Note: the PDK is modified. The flow below ran on IHP SG13G2 with a modified .lib file, in which the cells' delays, pin capacitances and power were randomly rescaled. The results are therefore not those of the original IHP SG13G2. The other PDK files (.lef, .gds, wire RC) are unchanged.

### config.mk
export PLATFORM = ihp-sg13g2
export DESIGN_NAME = hazard_ctrl
export DESIGN_NICKNAME = d
export VERILOG_FILES = /design/src/rtl/hazard_ctrl.sv
export SDC_FILE = /design/constraint.sdc
export NUM_CORES = 1
export LEC_CHECK = 0
export ABC_CLOCK_PERIOD_IN_PS = 2500
export BUFFER_PORTS_ARGS = -buffer_cell sg13g2_buf_4
export CAP_MARGIN = 20
export CORE_MARGIN = 22
export CORE_UTILIZATION = 45
export DETAILED_ROUTE_END_ITERATION = 6
export LIB_FILES = /design/modified/sg13g2_stdcell_typ_1p20V_25C.lib
export PLACE_DENSITY_LB_ADDON = 0.15
export RECOVER_POWER = 50
export SLEW_MARGIN = 10
export SYNTH_ARGS = -nofsm -noshare
export SYNTH_HDL_FRONTEND = slang
export SYNTH_SLANG_ARGS = --single-unit
### constraint.sdc
create_clock -name clk -period 2.5 [get_ports clk]
set_input_delay 0.5 -clock clk [delete_from_list [all_inputs] [get_ports clk]]
set_output_delay 0.5 -clock clk [all_outputs]
set_load 0.1 [all_outputs]
### src/rtl/hazard_ctrl.sv
// Pipeline hazard controller for the 5-stage WISC core: data/branch stalls,
// cache-miss freeze FSM, pending redirect tracking and performance counters.
module hazard_ctrl #(
  parameter int unsigned REG_W  = 4,
  parameter int unsigned FLAG_W = 3,
  parameter bit          FWD_EN = 1'b1,
  parameter int unsigned CNT_W  = 16
) (
  input  logic              clk,
  input  logic              rst_n,
  input  logic              id_ex_mem_read,
  input  logic              id_ex_reg_write,
  input  logic              ex_mem_reg_write,
  input  logic [REG_W-1:0]  id_ex_rd,
  input  logic [REG_W-1:0]  ex_mem_rd,
  input  logic [REG_W-1:0]  if_id_rs,
  input  logic [REG_W-1:0]  if_id_rt,
  input  logic              if_id_uses_rt,
  input  logic              if_id_branch,
  input  logic              if_id_branchr,
  input  logic [2:0]        if_id_cond,
  input  logic [FLAG_W-1:0] id_ex_flag_en,
  input  logic [FLAG_W-1:0] ex_mem_flag_en,
  input  logic              branch_taken,
  input  logic              icache_miss,
  input  logic              dcache_miss,
  output logic              pc_wen,
  output logic              if_id_wen,
  output logic              id_ex_wen,
  output logic              ex_mem_wen,
  output logic              mem_wb_wen,
  output logic              if_id_flush,
  output logic              id_ex_flush,
  output logic              redirect,
  output logic              redirect_pending,
  output logic [1:0]        state,
  output logic [CNT_W-1:0]  stall_cycles,
  output logic [CNT_W-1:0]  flush_count
);

  // Bit positions of the condition flags inside the flag-enable vectors.
  localparam int unsigned FLAG_Z = 0;
  localparam int unsigned FLAG_V = 1;
  localparam int unsigned FLAG_N = 2;

  typedef enum logic [1:0] {
    RUN   = 2'b00,
    IMISS = 2'b01,
    DMISS = 2'b10
  } state_t;

  state_t state_r;
  state_t state_nxt;

  logic [FLAG_W-1:0] flag_reads;
  logic              l2u_haz;
  logic              raw_haz;
  logic              br_flag_haz;
  logic              br_reg_haz;
  logic              data_stall;
  logic              taken;
  logic              run_ok;
  logic              pend_clr;

  function automatic logic [FLAG_W-1:0] cond_reads(input logic [2:0] cond);
    logic [FLAG_W-1:0] m;
    m = '0;
    case (cond)
      3'b000, 3'b001: m[FLAG_Z] = 1'b1;
      3'b011:         m[FLAG_N] = 1'b1;
      3'b010, 3'b100, 3'b101: begin
        m[FLAG_Z] = 1'b1;
        m[FLAG_N] = 1'b1;
      end
      3'b110:         m[FLAG_V] = 1'b1;
      default:        m = '0;
    endcase
    return m;
  endfunction

  // True when the ID instruction sources a nonzero register that rd writes.
  function automatic logic reads_reg(input logic [REG_W-1:0] rd,
                                     input logic [REG_W-1:0] rs,
                                     input logic [REG_W-1:0] rt,
                                     input logic             uses_rt);
    return (rd != '0) && ((rs == rd) || (uses_rt && (rt == rd)));
  endfunction

  function automatic logic [CNT_W-1:0] sat_inc(input logic [CNT_W-1:0] v);
    return (&v) ? v : v + {{(CNT_W-1){1'b0}}, 1'b1};
  endfunction

  assign flag_reads  = cond_reads(if_id_cond);
  assign br_flag_haz = (if_id_branch | if_id_branchr) &
                       (|((id_ex_flag_en | ex_mem_flag_en) & flag_reads));
  assign br_reg_haz  = if_id_branchr &
                       ((id_ex_reg_write  & reads_reg(id_ex_rd,  if_id_rs, if_id_rt, 1'b0)) |
                        (ex_mem_reg_write & reads_reg(ex_mem_rd, if_id_rs, if_id_rt, 1'b0)));
  assign l2u_haz     = id_ex_mem_read &
                       reads_reg(id_ex_rd, if_id_rs, if_id_rt, if_id_uses_rt);

  if (FWD_EN) begin : g_fwd
    assign raw_haz = 1'b0;
  end else begin : g_no_fwd
    assign raw_haz =
      (id_ex_reg_write  & reads_reg(id_ex_rd,  if_id_rs, if_id_rt, if_id_uses_rt)) |
      (ex_mem_reg_write & reads_reg(ex_mem_rd, if_id_rs, if_id_rt, if_id_uses_rt));
  end

  assign data_stall = l2u_haz | br_flag_haz | br_reg_haz | raw_haz;
  assign taken      = branch_taken & (if_id_branch | if_id_branchr);

  // The fetch path is genuinely advancing again: this is where a redirect
  // held across an I-miss gets its stale fetched word discarded.
  assign run_ok   = ~dcache_miss & ~data_stall & ~icache_miss;
  assign pend_clr = redirect_pending & run_ok;

  always_comb begin
    pc_wen      = 1'b1;
    if_id_wen   = 1'b1;
    id_ex_wen   = 1'b1;
    ex_mem_wen  = 1'b1;
    mem_wb_wen  = 1'b1;
    if_id_flush = 1'b0;
    id_ex_flush = 1'b0;
    redirect    = 1'b0;
    if (rst_n) begin
      if (dcache_miss) begin
        pc_wen     = 1'b0;
        if_id_wen  = 1'b0;
        id_ex_wen  = 1'b0;
        ex_mem_wen = 1'b0;
        mem_wb_wen = 1'b0;
      end else if (data_stall) begin
        pc_wen      = 1'b0;
        if_id_wen   = 1'b0;
        id_ex_flush = 1'b1;
      end else if (taken) begin
        redirect    = 1'b1;
        if_id_flush = 1'b1;
      end else if (icache_miss) begin
        pc_wen      = 1'b0;
        if_id_flush = 1'b1;
      end
      if (pend_clr) begin
        if_id_flush = 1'b1;
      end
    end
  end

  always_ff @(posedge clk) begin
    if (!rst_n) begin
      state_r <= RUN;
    end else begin
      state_r <= state_nxt;
    end
  end

  always_comb begin
    state_nxt = state_r;
    case (state_r)
      RUN: begin
        if (dcache_miss)      state_nxt = DMISS;
        else if (icache_miss) state_nxt = IMISS;
      end
      IMISS: begin
        if (dcache_miss)       state_nxt = DMISS;
        else if (!icache_miss) state_nxt = RUN;
      end
      DMISS: begin
        if (!dcache_miss) state_nxt = icache_miss ? IMISS : RUN;
      end
      default: state_nxt = RUN;
    endcase
  end

  assign state = state_r;

  always_ff @(posedge clk) begin
    if (!rst_n) begin
      redirect_pending <= 1'b0;
    end else if (redirect && icache_miss) begin
      redirect_pending <= 1'b1;
    end else if (pend_clr) begin
      redirect_pending <= 1'b0;
    end
  end

  always_ff @(posedge clk) begin
    if (!rst_n) begin
      stall_cycles <= '0;
      flush_count  <= '0;
    end else begin
      if (!pc_wen) begin
        stall_cycles <= sat_inc(stall_cycles);
      end
      if (redirect) begin
        flush_count <= sat_inc(flush_count);
      end
    end
  end

endmodule

### ihp-sg13g2_excerpts/config.mk
# Excerpt of ihp-sg13g2/config.mk
# A value set with ?= is a default, which the design's own settings replace.
export DONT_USE_CELLS += \
sg13g2_lgcp_1 \
sg13g2_sighold \
sg13g2_slgcp_1 \
sg13g2_dfrbp_2
export IO_PLACER_V ?= Metal2
export IO_PLACER_H ?= Metal3
export CORE_MARGIN ?= 17.5
export PLACE_DENSITY ?= 0.65
export MIN_ROUTING_LAYER    ?= Metal2
export MAX_ROUTING_LAYER    ?= Metal5
### ihp-sg13g2_excerpts/tech.lef
# Excerpt of ihp-sg13g2/lef/sg13g2_tech.lef
LAYER Metal1
  TYPE ROUTING ;
  DIRECTION HORIZONTAL ;
  PITCH 0.42 ;
  WIDTH 0.16 ;
END Metal1
LAYER Metal2
  TYPE ROUTING ;
  DIRECTION VERTICAL ;
  PITCH 0.48 ;
  WIDTH 0.20 ;
END Metal2
LAYER Metal3
  TYPE ROUTING ;
  DIRECTION HORIZONTAL ;
  PITCH 0.42 ;
  WIDTH 0.20 ;
END Metal3
LAYER Metal4
  TYPE ROUTING ;
  DIRECTION VERTICAL ;
  PITCH 0.48 ;
  WIDTH 0.20 ;
END Metal4
LAYER Metal5
  TYPE ROUTING ;
  DIRECTION HORIZONTAL ;
  PITCH 0.42 ;
  WIDTH 0.20 ;
END Metal5
# Excerpt of ihp-sg13g2/lef/sg13g2_stdcell.lef
SITE CoreSite
  CLASS CORE ;
  SIZE 0.48 BY 3.78 ;
END CoreSite
### ihp-sg13g2_excerpts/setRC.tcl
# Excerpt of ihp-sg13g2/setRC.tcl
# Resistance in kohm and capacitance in pF, per um of wire. Final timing uses extracted values instead.
set_layer_rc -layer Metal2 -resistance 2.53519E-03 -capacitance 1.69121E-04
set_layer_rc -layer Metal3 -resistance 1.54329E-03 -capacitance 1.82832E-04
set_layer_rc -layer Metal4 -resistance 6.31424E-04 -capacitance 1.66454E-04
set_layer_rc -layer Metal5 -resistance 6.84051E-04 -capacitance 8.57431E-05
set_wire_rc -signal -resistance 2.07259E-03 -capacitance 1.73072E-04
set_wire_rc -clock -resistance 2.48603E-03 -capacitance 1.44812E-04
### ihp-sg13g2_excerpts/modified/cells.lib
/* modified .lib (not the original values) */
/* Excerpt of the modified library that the flow read. It holds, for a selection of cell families,
   the type with the most instances after synthesis of the first run. It also covers part of the
   worst setup path after synthesis of the first run. Delay tables are given for some arcs of that
   path, cut to the rows and columns near its slews and loads. Of an arc's conditions, only those
   that set its delay on the path are kept. Further tables are examples, with their first few index
   points only. Everything else is left out. */
/* /design/modified/sg13g2_stdcell_typ_1p20V_25C.lib (modified) */
library (sg13g2_stdcell_typ_1p20V_25C) {
  delay_model : table_lookup;
  capacitive_load_unit (1,pf);
  leakage_power_unit : "1pW";
  time_unit : "1ns";
  voltage_unit : "1V";
  input_threshold_pct_fall : 50;
  input_threshold_pct_rise : 50;
  nom_voltage : 1.2;
  output_threshold_pct_fall : 50;
  output_threshold_pct_rise : 50;
  slew_lower_threshold_pct_fall : 20;
  slew_lower_threshold_pct_rise : 20;
  slew_upper_threshold_pct_fall : 80;
  slew_upper_threshold_pct_rise : 80;
  power_lut_template (POWER_7x7ds1) {
    variable_1 : input_transition_time;
    variable_2 : total_output_net_capacitance;
  }
  lu_table_template (TIMING_DELAY_7x7ds1) {
    variable_1 : input_net_transition;
    variable_2 : total_output_net_capacitance;
  }
  power_lut_template (passive_POWER_7x1ds1) {
    variable_1 : input_transition_time;
  }
  cell (sg13g2_a21oi_1) {
    area : 9.072;
    cell_leakage_power : 144.241;
    pin (Y) {
      direction : "output";
      function : "!((A1*A2)+B1)";
      max_capacitance : 0.3;
      internal_power () {
        related_pin : "B1";
        rise_power (POWER_7x7ds1) {
          index_1 ("0.0186, 0.0966");
          index_2 ("0.001, 0.0234");
          values ( \
            "0.00213864, 0.00256534", \
            "0.00208195, 0.00232801" \
          );
        }
      }
    }
    pin (A1) {
      direction : "input";
      capacitance : 0.00304406;
    }
    pin (A2) {
      direction : "input";
      capacitance : 0.00307998;
    }
    pin (B1) {
      direction : "input";
      capacitance : 0.00290707;
    }
  }
  cell (sg13g2_a21oi_2) {
    area : 14.5152;
    pin (Y) {
      direction : "output";
      function : "!((A1*A2)+B1)";
      max_capacitance : 0.6;
      timing () {
        related_pin : "A2";
        timing_sense : negative_unate;
        timing_type : combinational;
        cell_fall (TIMING_DELAY_7x7ds1) {
          index_1 ("0.0966, 0.174");
          index_2 ("0.001, 0.0468");
          values ( \
            "0.110608, 0.282252", \
            "0.139485, 0.334204" \
          );
        }
      }
    }
    pin (A1) {
      direction : "input";
      capacitance : 0.00587117;
    }
    pin (A2) {
      direction : "input";
      capacitance : 0.00614108;
    }
    pin (B1) {
      direction : "input";
      capacitance : 0.00569651;
    }
  }
  cell (sg13g2_a22oi_1) {
    area : 10.8486;
    pin (Y) {
      direction : "output";
      function : "!((A1*A2)+(B1*B2))";
      max_capacitance : 0.3;
      timing () {
        related_pin : "B1";
        timing_sense : negative_unate;
        timing_type : combinational;
        when : "(A1 * !A2)";
        cell_rise (TIMING_DELAY_7x7ds1) {
          index_1 ("0.0186, 0.0966");
          index_2 ("0.001, 0.0234, 0.039");
          values ( \
            "0.0917896, 0.304749, 0.449972", \
            "0.141026, 0.362615, 0.508288" \
          );
        }
      }
    }
    pin (A1) {
      direction : "input";
      capacitance : 0.00313465;
    }
    pin (A2) {
      direction : "input";
      capacitance : 0.00312665;
    }
    pin (B1) {
      direction : "input";
      capacitance : 0.00306825;
    }
    pin (B2) {
      direction : "input";
      capacitance : 0.00304554;
    }
  }
  cell (sg13g2_and2_1) {
    area : 9.072;
    cell_leakage_power : 93.5748;
    pin (X) {
      direction : "output";
      function : "(A*B)";
      max_capacitance : 0.3;
    }
    pin (A) {
      direction : "input";
      capacitance : 0.00195777;
    }
    pin (B) {
      direction : "input";
      capacitance : 0.00195281;
    }
  }
  cell (sg13g2_and3_1) {
    area : 12.7008;
    pin (X) {
      direction : "output";
      function : "(A*B*C)";
      max_capacitance : 0.3;
      timing () {
        related_pin : "C";
        timing_sense : positive_unate;
        timing_type : combinational;
        cell_fall (TIMING_DELAY_7x7ds1) {
          index_1 ("0.0186, 0.0966");
          index_2 ("0.001, 0.0234");
          values ( \
            "0.0642861, 0.118861", \
            "0.100066, 0.15531" \
          );
        }
      }
    }
    pin (A) {
      direction : "input";
      capacitance : 0.0019525;
    }
    pin (B) {
      direction : "input";
      capacitance : 0.0019361;
    }
    pin (C) {
      direction : "input";
      capacitance : 0.00194231;
    }
  }
  cell (sg13g2_buf_1) {
    area : 7.2576;
    cell_leakage_power : 76.1187;
    pin (X) {
      direction : "output";
      function : "A";
      max_capacitance : 0.3;
      timing () {
        related_pin : "A";
        timing_sense : positive_unate;
        timing_type : combinational;
        cell_fall (TIMING_DELAY_7x7ds1) {
          index_1 ("0.174, 0.3294");
          index_2 ("0.0234, 0.039, 0.0648");
          values ( \
            "0.255004, 0.309694, 0.399539", \
            "0.303559, 0.358101, 0.448046" \
          );
        }
      }
    }
    pin (A) {
      direction : "input";
      capacitance : 0.0024671;
    }
  }
  cell (sg13g2_dfrbpq_1) {
    area : 48.9888;
    cell_leakage_power : 556.462;
    pin (Q) {
      direction : "output";
      function : "IQ";
      max_capacitance : 0.3;
      timing () {
        related_pin : "CLK";
        timing_sense : non_unate;
        timing_type : rising_edge;
        cell_rise (TIMING_DELAY_7x7ds1) {
          index_1 ("0.0186, 0.0966");
          index_2 ("0.001, 0.0234");
          values ( \
            "0.246973, 0.350058", \
            "0.306335, 0.410329" \
          );
        }
      }
    }
    pin (CLK) {
      direction : "input";
      capacitance : 0.00304665;
      internal_power () {
        rise_power (passive_POWER_7x1ds1) {
          index_1 ("0.0186, 0.0966, 0.174");
          values ( \
            "0.00618621, 0.00596988, 0.00598466" \
          );
        }
      }
    }
    pin (D) {
      direction : "input";
      capacitance : 0.00156158;
    }
    pin (RESET_B) {
      direction : "input";
      capacitance : 0.00559533;
    }
    ff (IQ,IQN) {
      clear : "RESET_B'";
      clocked_on : "CLK";
      next_state : "D";
    }
  }
  cell (sg13g2_inv_1) {
    area : 5.4432;
    cell_leakage_power : 68.0435;
    pin (Y) {
      direction : "output";
      function : "!(A)";
      max_capacitance : 0.3;
      timing () {
        related_pin : "A";
        timing_sense : negative_unate;
        timing_type : combinational;
        cell_rise (TIMING_DELAY_7x7ds1) {
          index_1 ("0.0186, 0.0966, 0.174");
          index_2 ("0.001, 0.0234, 0.039");
          values ( \
            "0.0191252, 0.0789541, 0.119167", \
            "0.0370451, 0.118462, 0.160278", \
            "0.0459971, 0.149758, 0.19645" \
          );
        }
      }
    }
    pin (A) {
      direction : "input";
      capacitance : 0.0025807;
    }
  }
  cell (sg13g2_mux2_1) {
    area : 18.144;
    cell_leakage_power : 192.144;
    pin (X) {
      direction : "output";
      function : "(!S*A0)+(S*A1)";
      max_capacitance : 0.3;
      timing () {
        related_pin : "A0";
        timing_sense : positive_unate;
        timing_type : combinational;
        cell_rise (TIMING_DELAY_7x7ds1) {
          index_1 ("0.0186, 0.0966, 0.174");
          index_2 ("0.001, 0.0234");
          values ( \
            "0.115866, 0.219437", \
            "0.16795, 0.272008", \
            "0.203392, 0.308761" \
          );
        }
      }
    }
    pin (A0) {
      direction : "input";
      capacitance : 0.00283616;
    }
    pin (A1) {
      direction : "input";
      capacitance : 0.0029423;
    }
    pin (S) {
      direction : "input";
      capacitance : 0.00515132;
    }
  }
  cell (sg13g2_nand2_1) {
    area : 7.2576;
    cell_leakage_power : 77.1833;
    pin (Y) {
      direction : "output";
      function : "!(A*B)";
      max_capacitance : 0.3;
      timing () {
        related_pin : "A";
        timing_sense : negative_unate;
        timing_type : combinational;
        cell_rise (TIMING_DELAY_7x7ds1) {
          index_1 ("0.0186, 0.0966, 0.174");
          index_2 ("0.001, 0.0234");
          values ( \
            "0.0283975, 0.108575", \
            "0.054632, 0.161891", \
            "0.0677241, 0.204135" \
          );
        }
      }
    }
    pin (A) {
      direction : "input";
      capacitance : 0.00317452;
    }
    pin (B) {
      direction : "input";
      capacitance : 0.00327593;
    }
  }
  cell (sg13g2_nor2_1) {
    area : 7.2576;
    cell_leakage_power : 106.142;
    pin (Y) {
      direction : "output";
      function : "!(A+B)";
      max_capacitance : 0.3;
      timing () {
        related_pin : "A";
        timing_sense : negative_unate;
        timing_type : combinational;
        cell_rise (TIMING_DELAY_7x7ds1) {
          index_1 ("0.0186, 0.0966, 0.174");
          index_2 ("0.001, 0.0234, 0.039");
          values ( \
            "0.0398505, 0.164271, 0.249561", \
            "0.0623301, 0.193838, 0.279415", \
            "0.0745446, 0.219636, 0.306305" \
          );
        }
      }
      internal_power () {
        related_pin : "B";
        rise_power (POWER_7x7ds1) {
          index_1 ("0.0186, 0.0966");
          index_2 ("0.001, 0.0234");
          values ( \
            "0.00182498, 0.00216632", \
            "0.00175682, 0.00195938" \
          );
        }
      }
    }
    pin (A) {
      direction : "input";
      capacitance : 0.00240214;
    }
    pin (B) {
      direction : "input";
      capacitance : 0.00230606;
    }
  }
  cell (sg13g2_o21ai_1) {
    area : 9.072;
    cell_leakage_power : 107.644;
    pin (Y) {
      direction : "output";
      function : "!((A1+A2)*B1)";
      max_capacitance : 0.3;
      timing () {
        related_pin : "A1";
        timing_sense : negative_unate;
        timing_type : combinational;
        cell_rise (TIMING_DELAY_7x7ds1) {
          index_1 ("0.0966, 0.174");
          index_2 ("0.039, 0.0648, 0.108");
          values ( \
            "0.610969, 0.908806, 1.40696", \
            "0.658222, 0.956412, 1.45456" \
          );
        }
      }
    }
    pin (A1) {
      direction : "input";
      capacitance : 0.0034727;
    }
    pin (A2) {
      direction : "input";
      capacitance : 0.00344082;
    }
    pin (B1) {
      direction : "input";
      capacitance : 0.00330592;
    }
  }
  cell (sg13g2_or3_1) {
    area : 12.7008;
    cell_leakage_power : 86.5653;
    pin (X) {
      direction : "output";
      function : "(A+B+C)";
      max_capacitance : 0.3;
    }
    pin (A) {
      direction : "input";
      capacitance : 0.00285365;
    }
    pin (B) {
      direction : "input";
      capacitance : 0.00278039;
    }
    pin (C) {
      direction : "input";
      capacitance : 0.00264339;
    }
  }
  cell (sg13g2_or4_1) {
    area : 14.5152;
    pin (X) {
      direction : "output";
      function : "(A+B+C+D)";
      max_capacitance : 0.3;
      timing () {
        related_pin : "A";
        timing_sense : positive_unate;
        timing_type : combinational;
        cell_fall (TIMING_DELAY_7x7ds1) {
          index_1 ("0.0186, 0.0966");
          index_2 ("0.001, 0.0234");
          values ( \
            "0.275761, 0.404472", \
            "0.314515, 0.443195" \
          );
        }
      }
    }
    pin (A) {
      direction : "input";
      capacitance : 0.00284664;
    }
    pin (B) {
      direction : "input";
      capacitance : 0.00274687;
    }
    pin (C) {
      direction : "input";
      capacitance : 0.00271083;
    }
    pin (D) {
      direction : "input";
      capacitance : 0.00262052;
    }
  }
  cell (sg13g2_tiehi) {
    area : 7.2576;
    cell_leakage_power : 49.3562;
    pin (L_HI) {
      direction : "output";
      function : "1";
    }
  }
  cell (sg13g2_xnor2_1) {
    area : 14.5152;
    cell_leakage_power : 146.075;
    pin (Y) {
      direction : "output";
      function : "!(A^B)";
      max_capacitance : 0.3;
      timing () {
        related_pin : "A";
        timing_sense : non_unate;
        timing_type : combinational;
        cell_rise (TIMING_DELAY_7x7ds1) {
          index_1 ("0.0186, 0.0966");
          index_2 ("0.001, 0.0234, 0.039");
          values ( \
            "0.0614676, 0.210649, 0.312272", \
            "0.0925897, 0.246999, 0.349033" \
          );
        }
      }
    }
    pin (A) {
      direction : "input";
      capacitance : 0.00505961;
    }
    pin (B) {
      direction : "input";
      capacitance : 0.00457948;
    }
  }
}
# results with the modified .lib
== Yosys cells after proc, flatten, opt, wreduce, memory -nomap -nowiden ==
Index checks and enable logic that the tools add are counted.

* Div/mod/pow operators: 0
* $add $sub $neg: 2
* Reduce and logical (&&, ||, !) cells: 19
* Bitwise logic cells: 21
* Order comparisons: 0
* Mux-type cells: 35
* Shift-type cells: 0
* Multipliers: 0
* Equal/unequal tests: 14

{| class="wikitable"
|+ Operators with widths
! kind !! count
|-
| $add A16 B1 Y16 const B || 2
|-
| $reduce_and A16 Y1 || 2
|-
| $mux W1 || 29
|-
| $eq A4 B4 Y1 || 3
|-
| $mux W2 || 5
|-
| $and A1 B1 Y1 || 9
|-
| $eq A3 B3 Y1 const B || 3
|-
| $reduce_bool A4 Y1 || 2
|-
| $eq A3 B2 Y1 const B || 2
|-
| $ne A3 B3 Y1 const B || 2
|-
| $not A1 Y1 || 6
|-
| $pmux W2 S3 || 1
|-
| $logic_and A1 B1 Y1 || 5
|-
| $reduce_or A5 Y1 || 1
|-
| $or A1 B1 Y1 || 4
|-
| $reduce_and A2 Y1 || 2
|-
| $reduce_or A4 Y1 || 1
|-
| $and A3 B3 Y3 || 1
|-
| $eq A3 B1 Y1 const B || 1
|-
| $logic_not A3 Y1 || 1
|-
| $or A3 B3 Y3 || 1
|-
| $reduce_and A3 Y1 || 1
|-
| $reduce_or A3 Y1 || 1
|-
| $eq A2 B1 Y1 const B || 1
|-
| 5 further kinds || 5
|}

* Output and inout bits: 43
* Input bits: 36
* Word-level logic and storage cells: 95
* Bits in latches: 0
* Bits in writable memories: 0
* Bits in read-only memories: 0
* Register bits: 35
* Memories kept: 0

== Depth between registers and ports, before layout ==
Gate-level depths: netlist of the first run.

* Word-level depth: 14
* Depth in mapped cells: 9
* Depth with buffers taken out: 7

== Least setup slack after synthesis of the first run ==
No wires, ideal clock.

* Path type: input port to output port
* Start point: input id_ex_rd[0]
* End point: output pc_wen
* Stages on the path: 6
* Setup slack: -0.866 ns
* Path buffers: 1
* Data required time: 2.000 ns
* Arrival time: 2.866 ns
* Cell sequence: or4_1 -> and3_1 -> a22oi_1 -> a21oi_2 -> buf_1 -> o21ai_1

* Word-level cells in the longest chain between the ends: 10
* Elaborated cells between the ends (all ways): 16
* Classes of those cells: eq/ne (2); mux (3); bitwise (6); reduce/logical (5)

{| class="wikitable"
|+ Ends and longest elaborated chain
! what !! RTL line !! RTL
|-
| start: declaration || 14 || <nowiki>input logic [REG_W-1:0] id_ex_rd,</nowiki>
|-
| $eq A4 B4 Y1 || 86 || <nowiki>return (rd != '0) && ((rs == rd) || (uses_rt && (rt == rd)));</nowiki>
|-
| $logic_and A1 B1 Y1 || 86 ||
|-
| $logic_or A1 B1 Y1 || 86 ||
|-
| $logic_and A1 B1 Y1 || 86 ||
|-
| $and A1 B1 Y1 || 99 || <nowiki>assign l2u_haz = id_ex_mem_read &</nowiki>
|-
| $or A1 B1 Y1 || 110 || <nowiki>assign data_stall = l2u_haz | br_flag_haz | br_reg_haz | raw_haz;</nowiki>
|-
| $or A1 B1 Y1 * || 110 ||
|-
| $mux W1 * || 134 || <nowiki>end else if (data_stall) begin</nowiki>
|-
| $mux W1 * || 128 || <nowiki>if (dcache_miss) begin</nowiki>
|-
| $mux W1 * || 127 || <nowiki>if (rst_n) begin</nowiki>
|-
| end: declaration || 27 || <nowiki>output logic pc_wen,</nowiki>
|}

Every way passes the cells marked *; elsewhere a longest branch is shown, timed or not.

== Worst setup path in the final report of the first run ==
* Start point: input id_ex_rd[1]
* End point: output if_id_wen

* Word-level cells in the longest chain between the ends: 10
* Elaborated cells between the ends (all ways): 16
* Classes of those cells: eq/ne (2); mux (3); bitwise (6); reduce/logical (5)

{| class="wikitable"
|+ Ends and longest elaborated chain
! what !! RTL line !! RTL
|-
| $eq A4 B4 Y1 || 86 ||
|-
| $logic_and A1 B1 Y1 || 86 ||
|-
| $logic_or A1 B1 Y1 || 86 ||
|-
| $logic_and A1 B1 Y1 || 86 ||
|-
| $and A1 B1 Y1 || 99 ||
|-
| $or A1 B1 Y1 || 110 ||
|-
| $or A1 B1 Y1 * || 110 ||
|-
| $mux W1 * || 134 ||
|-
| $mux W1 * || 128 ||
|-
| $mux W1 * || 127 ||
|-
| end: declaration || 28 || <nowiki>output logic if_id_wen,</nowiki>
|}

Marks and branches as above.

== The excerpt's cells in the synthesized netlist of the first run ==
{| class="wikitable"
|+ Instances and area
! library cell !! count !! total area (µm²)
|-
| dfrbpq_1 || 35 || 1714.6
|-
| nor2_1 || 28 || 203.2
|-
| a21oi_1 || 20 || 181.4
|-
| and2_1 || 19 || 172.4
|-
| o21ai_1 || 18 || 163.3
|-
| inv_1 || 18 || 98.0
|-
| nand2_1 || 14 || 101.6
|-
| xnor2_1 || 12 || 174.2
|-
| mux2_1 || 8 || 145.2
|-
| or3_1 || 8 || 101.6
|-
| buf_1 || 8 || 58.1
|-
| and3_1 || 2 || 25.4
|-
| a22oi_1 || 2 || 21.7
|-
| a21oi_2 || 1 || 14.5
|-
| or4_1 || 1 || 14.5
|-
| tiehi || 1 || 7.3
|-
| other types (13) || 68 || 745.7
|-
| total || 263 || 3942.6
|}

== Slew, load and delay along the worst setup path after synthesis of the first run ==
No wires, ideal clock.

* Path type: input port to output port
* Arrival at the input port: 0.5000 ns

{| class="wikitable"
|+ Arc by arc
! library cell !! pins !! edges !! slew at the input (ns) !! fanout !! output load (pF) !! cell delay (ns)
|-
| or4_1 || A to X || fall to fall || 0.0000 || 3 || 0.0057 || 0.2935
|-
| and3_1 || C to X || fall to fall || 0.0750 || 1 || 0.0029 || 0.0949
|-
| a22oi_1 || B1 to Y || fall to rise || 0.0218 || 1 || 0.0062 || 0.1436
|-
| a21oi_2 || A2 to Y || rise to fall || 0.1485 || 9 || 0.0249 || 0.2276
|-
| buf_1 || A to X || fall to fall || 0.1806 || 10 || 0.0258 || 0.2655
|-
| o21ai_1 || A1 to Y || fall to rise || 0.1385 || 1 || 0.1000 || 1.3405
|}

* Arrival time: 2.8656 ns
* Data required time: 2.0000 ns
* Setup slack: -0.8656 ns

# results with the modified .lib
==> metrics, run 1 <==
clock slew at reported path FFs 0.07 ns; hpwl dp 7.31 mm; Max Freq 383 MHz; CP Class in2out; Worst setup SP type input pin; Nets 447; vias 2199; Fin. Hold Viols 0; area occupied by multi-input gates 2090 um2; Tcrit/Tclk final 1.04; final instance area 5920 um2; DRT Wirelength 9.42 mm; overall power 0.916 mW; Post-Syn Area per Cell 15.0 um2; Metal4 wire len 310 um; P_leak 168 nW; drt pass-1 iters 4; status finished, violations left; PwrDens 155 nW/um2; Final GP Congestion 0.517; post-route ant nets 0; core footprint 8450 um2; switching part of the total 0.295; gr usage total 0.0692; Setup-failing EPs final 5; Final Util 0.701; sequential share of power 0.472; sequential share of the synthesized area 0.435; Pint 0.646 mW; prevailing post-synth register cell dfrbpq_1; top layer in use Metal4; WL Metal3 3.55 mm; Psw 0.270 mW; Core Rows 24; clk_skew 0.00973 ns; routed length on Metal2 5.55 mm; share of layout cells above drive strength 1 0.266; CP Capture Type output port; dpl cells 393; Die Height 138 um; MaxCap Viol Count 0; WL/cell 22.7 um; register bit count reported by yosys 35; final worst slack -0.111 ns; CTS tree done; Synth Instances 263; largest net degree at the start of global routing 9; number of global-route vias before repair 2211; CTS buffer count 9; Slew @ Worst Pin 0.328 ns; violated checks negative setup slack; maximum VDD drop 1.55 mV; Tapcells 0; combinational power share 0.214; Congestion Overflow GR 0; Die X 138 um; Placed Area 5480 um2; area delta synth->final 50.1%; max-fanout violation count 0; Post-Syn Area 3940 um2; HP Class in2reg; worst-skew pair later-pin latency 0.40 ns; Initial Utilization 0.467; reg2reg setup slack 0.44 ns; Final Non-Filler Cells 414; CP Max Fanout 5; post-route DRC violation count 0; setup TNS -0.277 ns; clock network power share 0.314; initial antenna violation count 0; CP arrival 2.11 ns; layout filler cell count 437; maximum clock path buffer count 2; most frequent cells in the layout buf_4 (78), dfrbpq_1 (35), tiehi (35); Slew Viols, Final 0; Req. time, crit path 2.00 ns; Root Buffer buf_4; most common cell after layout, fill and taps aside buf_4; Worst Hold Slack 0.311 ns; Ys Warns 1; Post-CTS Hold Fix Bufs 0; Port Buffer Count 78; IO Count 79; worst relative slew slack 0.869; Clock Sinks 35; unrepaired setup endpoints after global routing yes; number of vias per cell 5.31; initial DRC count 81; first-pass GRT wire length 14.5 mm; H-tree levels 3; pre-CTS WS -0.230 ns; Final min period 2.61 ns; die footprint 18900 um2; # diodes 0; Synth cell types 29; sequential cell area 1710 um2
[state kept, by name, indices dropped and copies added, names as in the netlist]
register / flops
state: 2
stall_cycles: 16
redirect_pending: 1
flush_count: 16
[cells in the mapped netlist, types with 10 or more instances]
library cell | number | share of area
and2_1 | 19 | 0.044
nor3_1 | 17 | 0.039
nand2_1 | 14 | 0.026
xor2_1 | 10 | 0.037
nor2_1 | 28 | 0.052
inv_1 | 18 | 0.025
xnor2_1 | 12 | 0.044
a21oi_1 | 20 | 0.046
dfrbpq_1 | 35 | 0.43
o21ai_1 | 18 | 0.041
[power by group through the flow]
stage	registers (mW)	clock network [mW]	logic (mW)
after global routing	0.433	0.319	0.209
final	0.433	0.288	0.196
after global placement	0.441	0	0.171
after floorplan	0.470	0	0.0778
after CTS	0.433	0.296	0.191
after detailed placement	0.441	0	0.174
[layout make-up]
class,instances,area share
clock buffers,14,0.0297
inverters,18,0.0166
multi-input cells,200,0.353
flip-flops and latches,35,0.290
tie cells,35,0.0429
repair buffers,112,0.268
[what timing repair did]
item,CTS,global route
pin swaps,7,6
endpoints found under the setup margin,5,13
setup buffers,9,0
resized for setup,17,5
[worst paths after layout]
path	endpoint	start	cells after the start
hold reg to reg	redirect_pending$_SDFFE_PN0P_	redirect_pending$_SDFFE_PN0P_	2
hold / removal	state[0]$_SDFFE_PN0P_	icache_miss	2
setup / recovery	if_id_wen	id_ex_rd[1]	9
setup reg to reg	flush_count[4]$_SDFFE_PN0P_	flush_count[0]$_SDFFE_PN0P_	7
[layer usage]
metal   global-route usage  vias up
Metal2               0.200      959
Metal1                   -     1199
Metal3              0.0898       41
Metal4             0.00147        0
Metal5                   0        -
[critical path, cell delays in order]
cell	delay (ns)
buf_4	0.09
or4_1	0.36
and3_1	0.13
a22oi_1	0.15
a21oi_2	0.23
buf_2	0.21
nor3_2	0.09
nand2b_2	0.15
buf_8	0.19
[logic make-up after synthesis]
logic type | after synthesis | share of synthesized area
and+or+nand+nor | 127 | 0.301
xor gates and xnor gates | 22 | 0.0810
buffers and inverters | 27 | 0.0419
DFF | 35 | 0.435
other | 1 | 0.00184
muxes | 8 | 0.0368
AOI/OAI and AO/OA | 43 | 0.103
(Power assumes the default switching activity.)
==> run 2, diff against run 1 <==
--- a/config.mk
+++ b/config.mk
@@ -9,7 +9,7 @@
 export BUFFER_PORTS_ARGS = -buffer_cell sg13g2_buf_4
 export CAP_MARGIN = 20
 export CORE_MARGIN = 22
-export CORE_UTILIZATION = 45
+export CORE_UTILIZATION = 41
 export DETAILED_ROUTE_END_ITERATION = 6
 export LIB_FILES = /design/modified/sg13g2_stdcell_typ_1p20V_25C.lib
 export PLACE_DENSITY_LB_ADDON = 0.15
# results with the modified .lib
==> run 2 against run 1 <==
Net effect:
- the flow still finishes with violations (negative setup slack)
- count of clock-buffer cells in the layout unchanged
- highest routed layer unchanged
- sequential power about the same
- largest cell class unchanged
- non-clock buffer count increased by 1
- hold slack improved by 0.0050 ns
- wire length decreased by 5.6%
==> metrics, run 2 (same netlist as run 1, synthesis figures left out) <==
status finished, violations left; violated checks negative setup slack; Core Rows 25 (+4.2%); die footprint 20200 um2 (+6.6%); CP Max Fanout 4 (-1); number of global-route vias before repair 2242 (+1.4%); r2r worst-path depth 8 (+1); Metal2 Use GR 0.174 (-0.0265); H-tree levels 3 (unchanged); CTS buffer count 9 (unchanged); # diodes 0 (unchanged); final worst slack -0.0417 ns (+0.0693 ns); maximum clock path buffer count 2 (unchanged); area delta synth->final 42.5%; CP Launch Point id_ex_flag_en[2]; Final min period 2.54 ns (-0.0693 ns); Congestion Overflow GR 0 (unchanged); Fin. Hold Viols 0 (unchanged); worst relative slew slack 0.723 (-0.146); Setup-failing EPs final 3 (-2); Root Buffer buf_4; CP Capture Type output port; Slew Viols, Final 0 (unchanged); Port Buffer Count 78 (unchanged); HP Class in2reg; number of vias per cell 5.15 (-3.1%); P_leak 216 nW (+29%); share of layout cells above drive strength 1 0.178 (-0.0874); initial antenna violation count 0 (unchanged); Die Height 142 um (+3.2%); DRT Wirelength 8.89 mm (-5.6%); Max Freq 393 MHz (+2.7%); most common cell after layout, fill and taps aside buf_1; hpwl dp 7.26 mm (-0.71%); most frequent cells in the layout buf_1 (62), buf_4 (48), dfrbpq_1 (35), tiehi (35), nor2_1 (27); CP top delay family compound AO/OA/AOI/OAI gates; Req. time, crit path 2.00 ns (about the same); cell at the slowest stage of the critical path o21ai_1; pre-CTS WS -0.208 ns (+0.0210 ns); Largest stage delay, worst path 0.35 ns (about the same); IO Count 79 (unchanged); Worst R2R End flush_count[8]$_SDFFE_PN0P_; Final GP Congestion 0.518 (+0.17%); Hold Crit Depth 2 (unchanged); Global Route Metal4 Usage 0 (-0.00147); gr usage total 0.0633 (-0.00593); initial DRC count 135 (+67%); Critical Path, Cell by Cell buf_16, o21ai_1, a21oi_1, o21ai_1, a21oi_2, o21ai_1, buf_8; PwrDens 161 nW/um2 (+3.7%); Worst setup SP type input pin; CP arrival 2.04 ns (-0.07 ns); Initial Utilization 0.426 (-0.0406); Die X 142 um (+3.2%); RR Startpoint flush_count[0]$_SDFFE_PN0P_; Clock Sinks 35 (unchanged); unrepaired setup endpoints after global routing yes; largest net degree at the start of global routing 9 (unchanged); Critical Path Most Common Cell o21ai_1; core footprint 9250 um2 (+9.5%); area occupied by multi-input gates 2090 um2 (unchanged); Tcrit/Tclk final 1.02 (-0.0277); Tapcells 0 (unchanged); CTS tree done; first-pass GRT wire length 14.0 mm (-3.3%); HP Start icache_miss; Top Usage Layer GRT Metal2; max-fanout violation count 0 (unchanged); Nets 448 (+0.22%); layout filler cell count 534 (+22%); Placed Area 5490 um2 (+0.20%); sequential cell area 1710 um2 (unchanged); Metal3 Resource Use GR 0.0902 (+0.000343); vias 2137 (-2.8%); final instance area 5620 um2 (-5.1%); reg2reg setup slack 0.42 ns (-0.02 ns); worst-skew pair later-pin latency 0.39 ns (about the same); MaxCap Viol Count 0 (unchanged); Buf/Inv on CP 2 (-1); WHS Endpoint state[0]$_SDFFE_PN0P_; drt pass-1 iters 4 (unchanged); Slew @ Worst Pin 0.694 ns (+0.366 ns); post-route DRC violation count 0 (unchanged); CP Class in2out; post-route ant nets 0 (unchanged); clock slew at reported path FFs 0.07 ns (about the same); WL/cell 21.4 um (-5.9%); maximum VDD drop 1.54 mV (-0.63%); clk_skew 0.00888 ns (-0.000845 ns)
## run 2: per-stage QoR
stage	instances	TNS [ns]	power [mW]	hold slack (ns)	utilization
2_1_floorplan	297	-1.05	0.548	0.605	-
3_3_place_gp	396	-1.11	0.614	0.443	0.594
3_5_place_dp	396	-1.81	0.616	0.453	0.594
4_1_cts	414	-0.202	0.917	0.300	0.627
5_1_grt	415	-1.18	0.949	0.289	0.607
6_report	415	-0.0792	0.902	0.316	0.607
## run 2: report_power, final
part / switching (mW) / internal, mW / total (mW)
combinational: 0.118 / 0.0636 / 0.182
sequential: 0.00639 / 0.426 / 0.433
clock: 0.144 / 0.143 / 0.288
total: 0.269 / 0.633 / 0.902
## run 2: what timing repair did
item	CTS	global route
gates resized for setup	11	5
setup buffers	4	1
setup endpoints to repair	5	12
pin swaps	4	4
hold buffers	0	0
## run 2: worst max path at each step
stage | end | slack [ns] | depth (start not counted)
after floorplan | pc_wen | -0.76 | 6
after global placement | pc_wen | -0.18 | 7
after detailed placement | if_id_wen | -0.21 | 9
after CTS | pc_wen | -0.10 | 7
after global routing | pc_wen | -0.22 | 7
final | pc_wen | -0.04 | 7
## run 2: per-layer routing
| layer | up-vias | wire, um |
|---|---|---|
| Metal5 | - | 0 |
| Metal4 | 0 | 71 |
| Metal3 | 23 | 3590 |
| Metal2 | 922 | 5230 |
| Metal1 | 1192 | - |
## run 2: layout make-up
cell class                      instances  area share
Inverter                               18      0.0174
Timing Repair Buffer                  113       0.229
Sequential cell                        35       0.305
Clock buffer                           14      0.0313
Tie cell                               35      0.0452
Multi-Input combinational cell        200       0.372
==> run 3, diff against run 2 <==
--- a/config.mk
+++ b/config.mk
@@ -5,7 +5,7 @@
 export SDC_FILE = /design/constraint.sdc
 export NUM_CORES = 1
 export LEC_CHECK = 0
-export ABC_CLOCK_PERIOD_IN_PS = 2500
+export ABC_CLOCK_PERIOD_IN_PS = 2470
 export BUFFER_PORTS_ARGS = -buffer_cell sg13g2_buf_4
 export CAP_MARGIN = 20
 export CORE_MARGIN = 22
==> constraint.sdc (replaced) <==
create_clock -name clk -period 2.47 [get_ports clk]
set_input_delay 0.494 -clock clk [delete_from_list [all_inputs] [get_ports clk]]
set_output_delay 0.494 -clock clk [all_outputs]
set_load 0.1 [all_outputs]
# results with the modified .lib
==> run 3 against run 2 <==
Net effect:
- the run still ends with negative setup slack unresolved
- count of clock-buffer cells in the layout stayed put
- hold slack better by 0.0053 ns
- worst setup slack worse by 0.038 ns
- critical path type unchanged
- critical endpoint unchanged
- power is 0.50% higher
- register-to-register slack better by 0.03 ns
- largest cell class unchanged
==> metrics, run 3 (same netlist as run 1, synthesis figures left out) <==
final worst slack -0.0794 ns (-0.0378 ns); CTS buffer count 9 (unchanged); CP top delay family compound AO/OA/AOI/OAI gates; reg2reg setup slack 0.45 ns (+0.03 ns); post-route ant nets 0 (unchanged); post-route DRC violation count 0 (unchanged); final instance area 5620 um2 (about the same); HP Start icache_miss; CP Class in2out; Worst Hold Slack 0.322 ns (+0.00528 ns); Post-CTS Hold Fix Bufs 0 (unchanged); Max Freq 392 MHz; initial antenna violation count 0 (unchanged); Final Non-Filler Cells 415 (unchanged); drt pass-1 iters 4 (unchanged); clk_skew 0.00774 ns (-0.00115 ns); CTS tree done; number of vias per cell 5.13 (-0.42%); Largest stage delay, worst path 0.37 ns (+0.02 ns); Slew @ Worst Pin 0.682 ns (-0.0117 ns); gr usage total 0.0631 (-0.000203); combinational power share 0.205 (+0.003); H-tree levels 3 (unchanged); worst relative slew slack 0.728 (+0.00467); first-pass GRT wire length 14.1 mm (+0.72%); CP Max Fanout 5 (+1); Slew Viols, Final 0 (unchanged); die footprint 20200 um2 (unchanged); Final GP Congestion 0.517 (-0.23%); IO Count 79 (unchanged); clock network power share 0.313 (-0.006); CP Capture Type output port; Tapcells 0 (unchanged); Final min period 2.55 ns; WL/cell 21.2 um (-1.0%); Worst setup SP type input pin; PwrDens 161 nW/um2 (+0.40%); Initial Utilization 0.426 (unchanged); Port Buffer Count 78 (unchanged); sequential share of power 0.483 (+0.004); maximum clock path buffer count 2 (unchanged); Buf/Inv on CP 2 (unchanged); largest net degree at the start of global routing 9 (unchanged); DRT Wirelength 8.80 mm (-1.0%); cell at the slowest stage of the critical path o21ai_1; Critical Path, Cell by Cell buf_16, o21ai_1, a21oi_1, o21ai_1, a21oi_2, o21ai_1, buf_8; HP Class in2reg; # diodes 0 (unchanged); most frequent cells in the layout buf_1 (64), buf_4 (45), dfrbpq_1 (35), tiehi (35), nor2_1 (27); clock slew at reported path FFs 0.07 ns (about the same); Fin. Hold Viols 0 (unchanged); status finished, violations left; Worst R2R End flush_count[9]$_SDFFE_PN0P_; Root Buffer buf_4; Final Util 0.608 (about the same); Placed Area 5490 um2 (unchanged); initial DRC count 97 (-28%); max-fanout violation count 0 (unchanged); Nets 448 (unchanged); area delta synth->final 42.7% (about the same); switching part of the total 0.292 (-0.00624); maximum VDD drop 1.22 mV (-21%); CP arrival 2.06 ns (+0.02 ns); Setup-failing EPs final 4 (+1); WHS Endpoint state[0]$_SDFFE_PN0P_; vias 2128 (-0.42%); Clock Sinks 35 (unchanged); Core Rows 25 (unchanged); MaxCap Viol Count 0 (unchanged); Die Height 142 um (unchanged); violated checks negative setup slack; Hold Crit Depth 2 (unchanged); RR Startpoint flush_count[0]$_SDFFE_PN0P_; Congestion Overflow GR 0 (unchanged); core footprint 9250 um2 (unchanged); Req. time, crit path 1.98 ns (-0.02 ns); worst-skew pair later-pin latency 0.38 ns (about the same); P_leak 214 nW (-1.1%); Critical Path Most Common Cell o21ai_1; dpl cells 396 (unchanged); share of layout cells above drive strength 1 0.176 (-0.00241); number of global-route vias before repair 2273 (+1.4%); layout filler cell count 542 (+1.5%); Tcrit/Tclk final 1.03; Die X 142 um (unchanged); unrepaired setup endpoints after global routing yes; Pint 0.642 mW (+1.4%); Psw 0.265 mW (-1.6%); r2r worst-path depth 8 (unchanged); most common cell after layout, fill and taps aside buf_1; hpwl dp 7.25 mm (-0.15%)
-- run 3: through the flow --
step / setup slack, ns / power [mW] / TNS (ns)
finish: -0.0794 / 0.907 / -0.166
global route: -0.278 / 0.958 / -0.986
CTS: -0.135 / 0.921 / -0.362
detailed placement: -0.247 / 0.623 / -2.34
global placement: -0.201 / 0.621 / -1.51
floorplan: -0.779 / 0.554 / -1.13
-- run 3: worst register-to-register path, stage by stage (launching register included) --
cell	delay, ns
dfrbpq_1	0.40
nand3_1	0.22
nor4_1	0.34
nand4_1	0.22
nand3b_1	0.18
buf_1	0.24
nor4_1	0.07
xnor2_1	0.11
nor2_1	0.05
-- run 3: worst max path at each step --
stage	startpoint	endpoint	cells past startpoint
after CTS	ex_mem_flag_en[2]	pc_wen	7
after global placement	id_ex_flag_en[2]	pc_wen	7
final	id_ex_flag_en[2]	pc_wen	7
after floorplan	id_ex_rd[0]	pc_wen	6
after detailed placement	id_ex_flag_en[2]	if_id_wen	9
after global routing	id_ex_flag_en[2]	pc_wen	7
-- run 3: cell type report --
class | count | area [um2] | area share
Inverter | 18 | 98.0 | 0.0174
Sequential cell | 35 | 1710 | 0.305
Tie cell | 35 | 254 | 0.0452
Clock buffer | 14 | 176 | 0.0313
Multi-Input combinational cell | 200 | 2100 | 0.374
Timing Repair Buffer | 113 | 1280 | 0.227
-- run 3: power by group through the flow --
stage               clock network (mW)  logic (mW)  registers (mW)
finish                           0.284       0.186           0.438
global route                     0.318       0.202           0.438
CTS                              0.295       0.188           0.438
detailed placement                   0       0.176           0.447
global placement                     0       0.175           0.447
floorplan                            0      0.0787           0.476
-- run 3: repair_timing --
item                                    4_1_cts  5_1_grt
setup buffers                                 4        2
resized for setup                            12        6
pin swaps                                     7        8
endpoints found under the hold margin         0        0
endpoints found under the setup margin        5       10
-- run 3: routing by layer --
metal	track usage	vias to the layer above	routed length (um)
Metal1	-	1194	-
Metal2	0.168	916	5040
Metal3	0.0940	18	3630
Metal4	0	0	127
Metal5	0	-	0
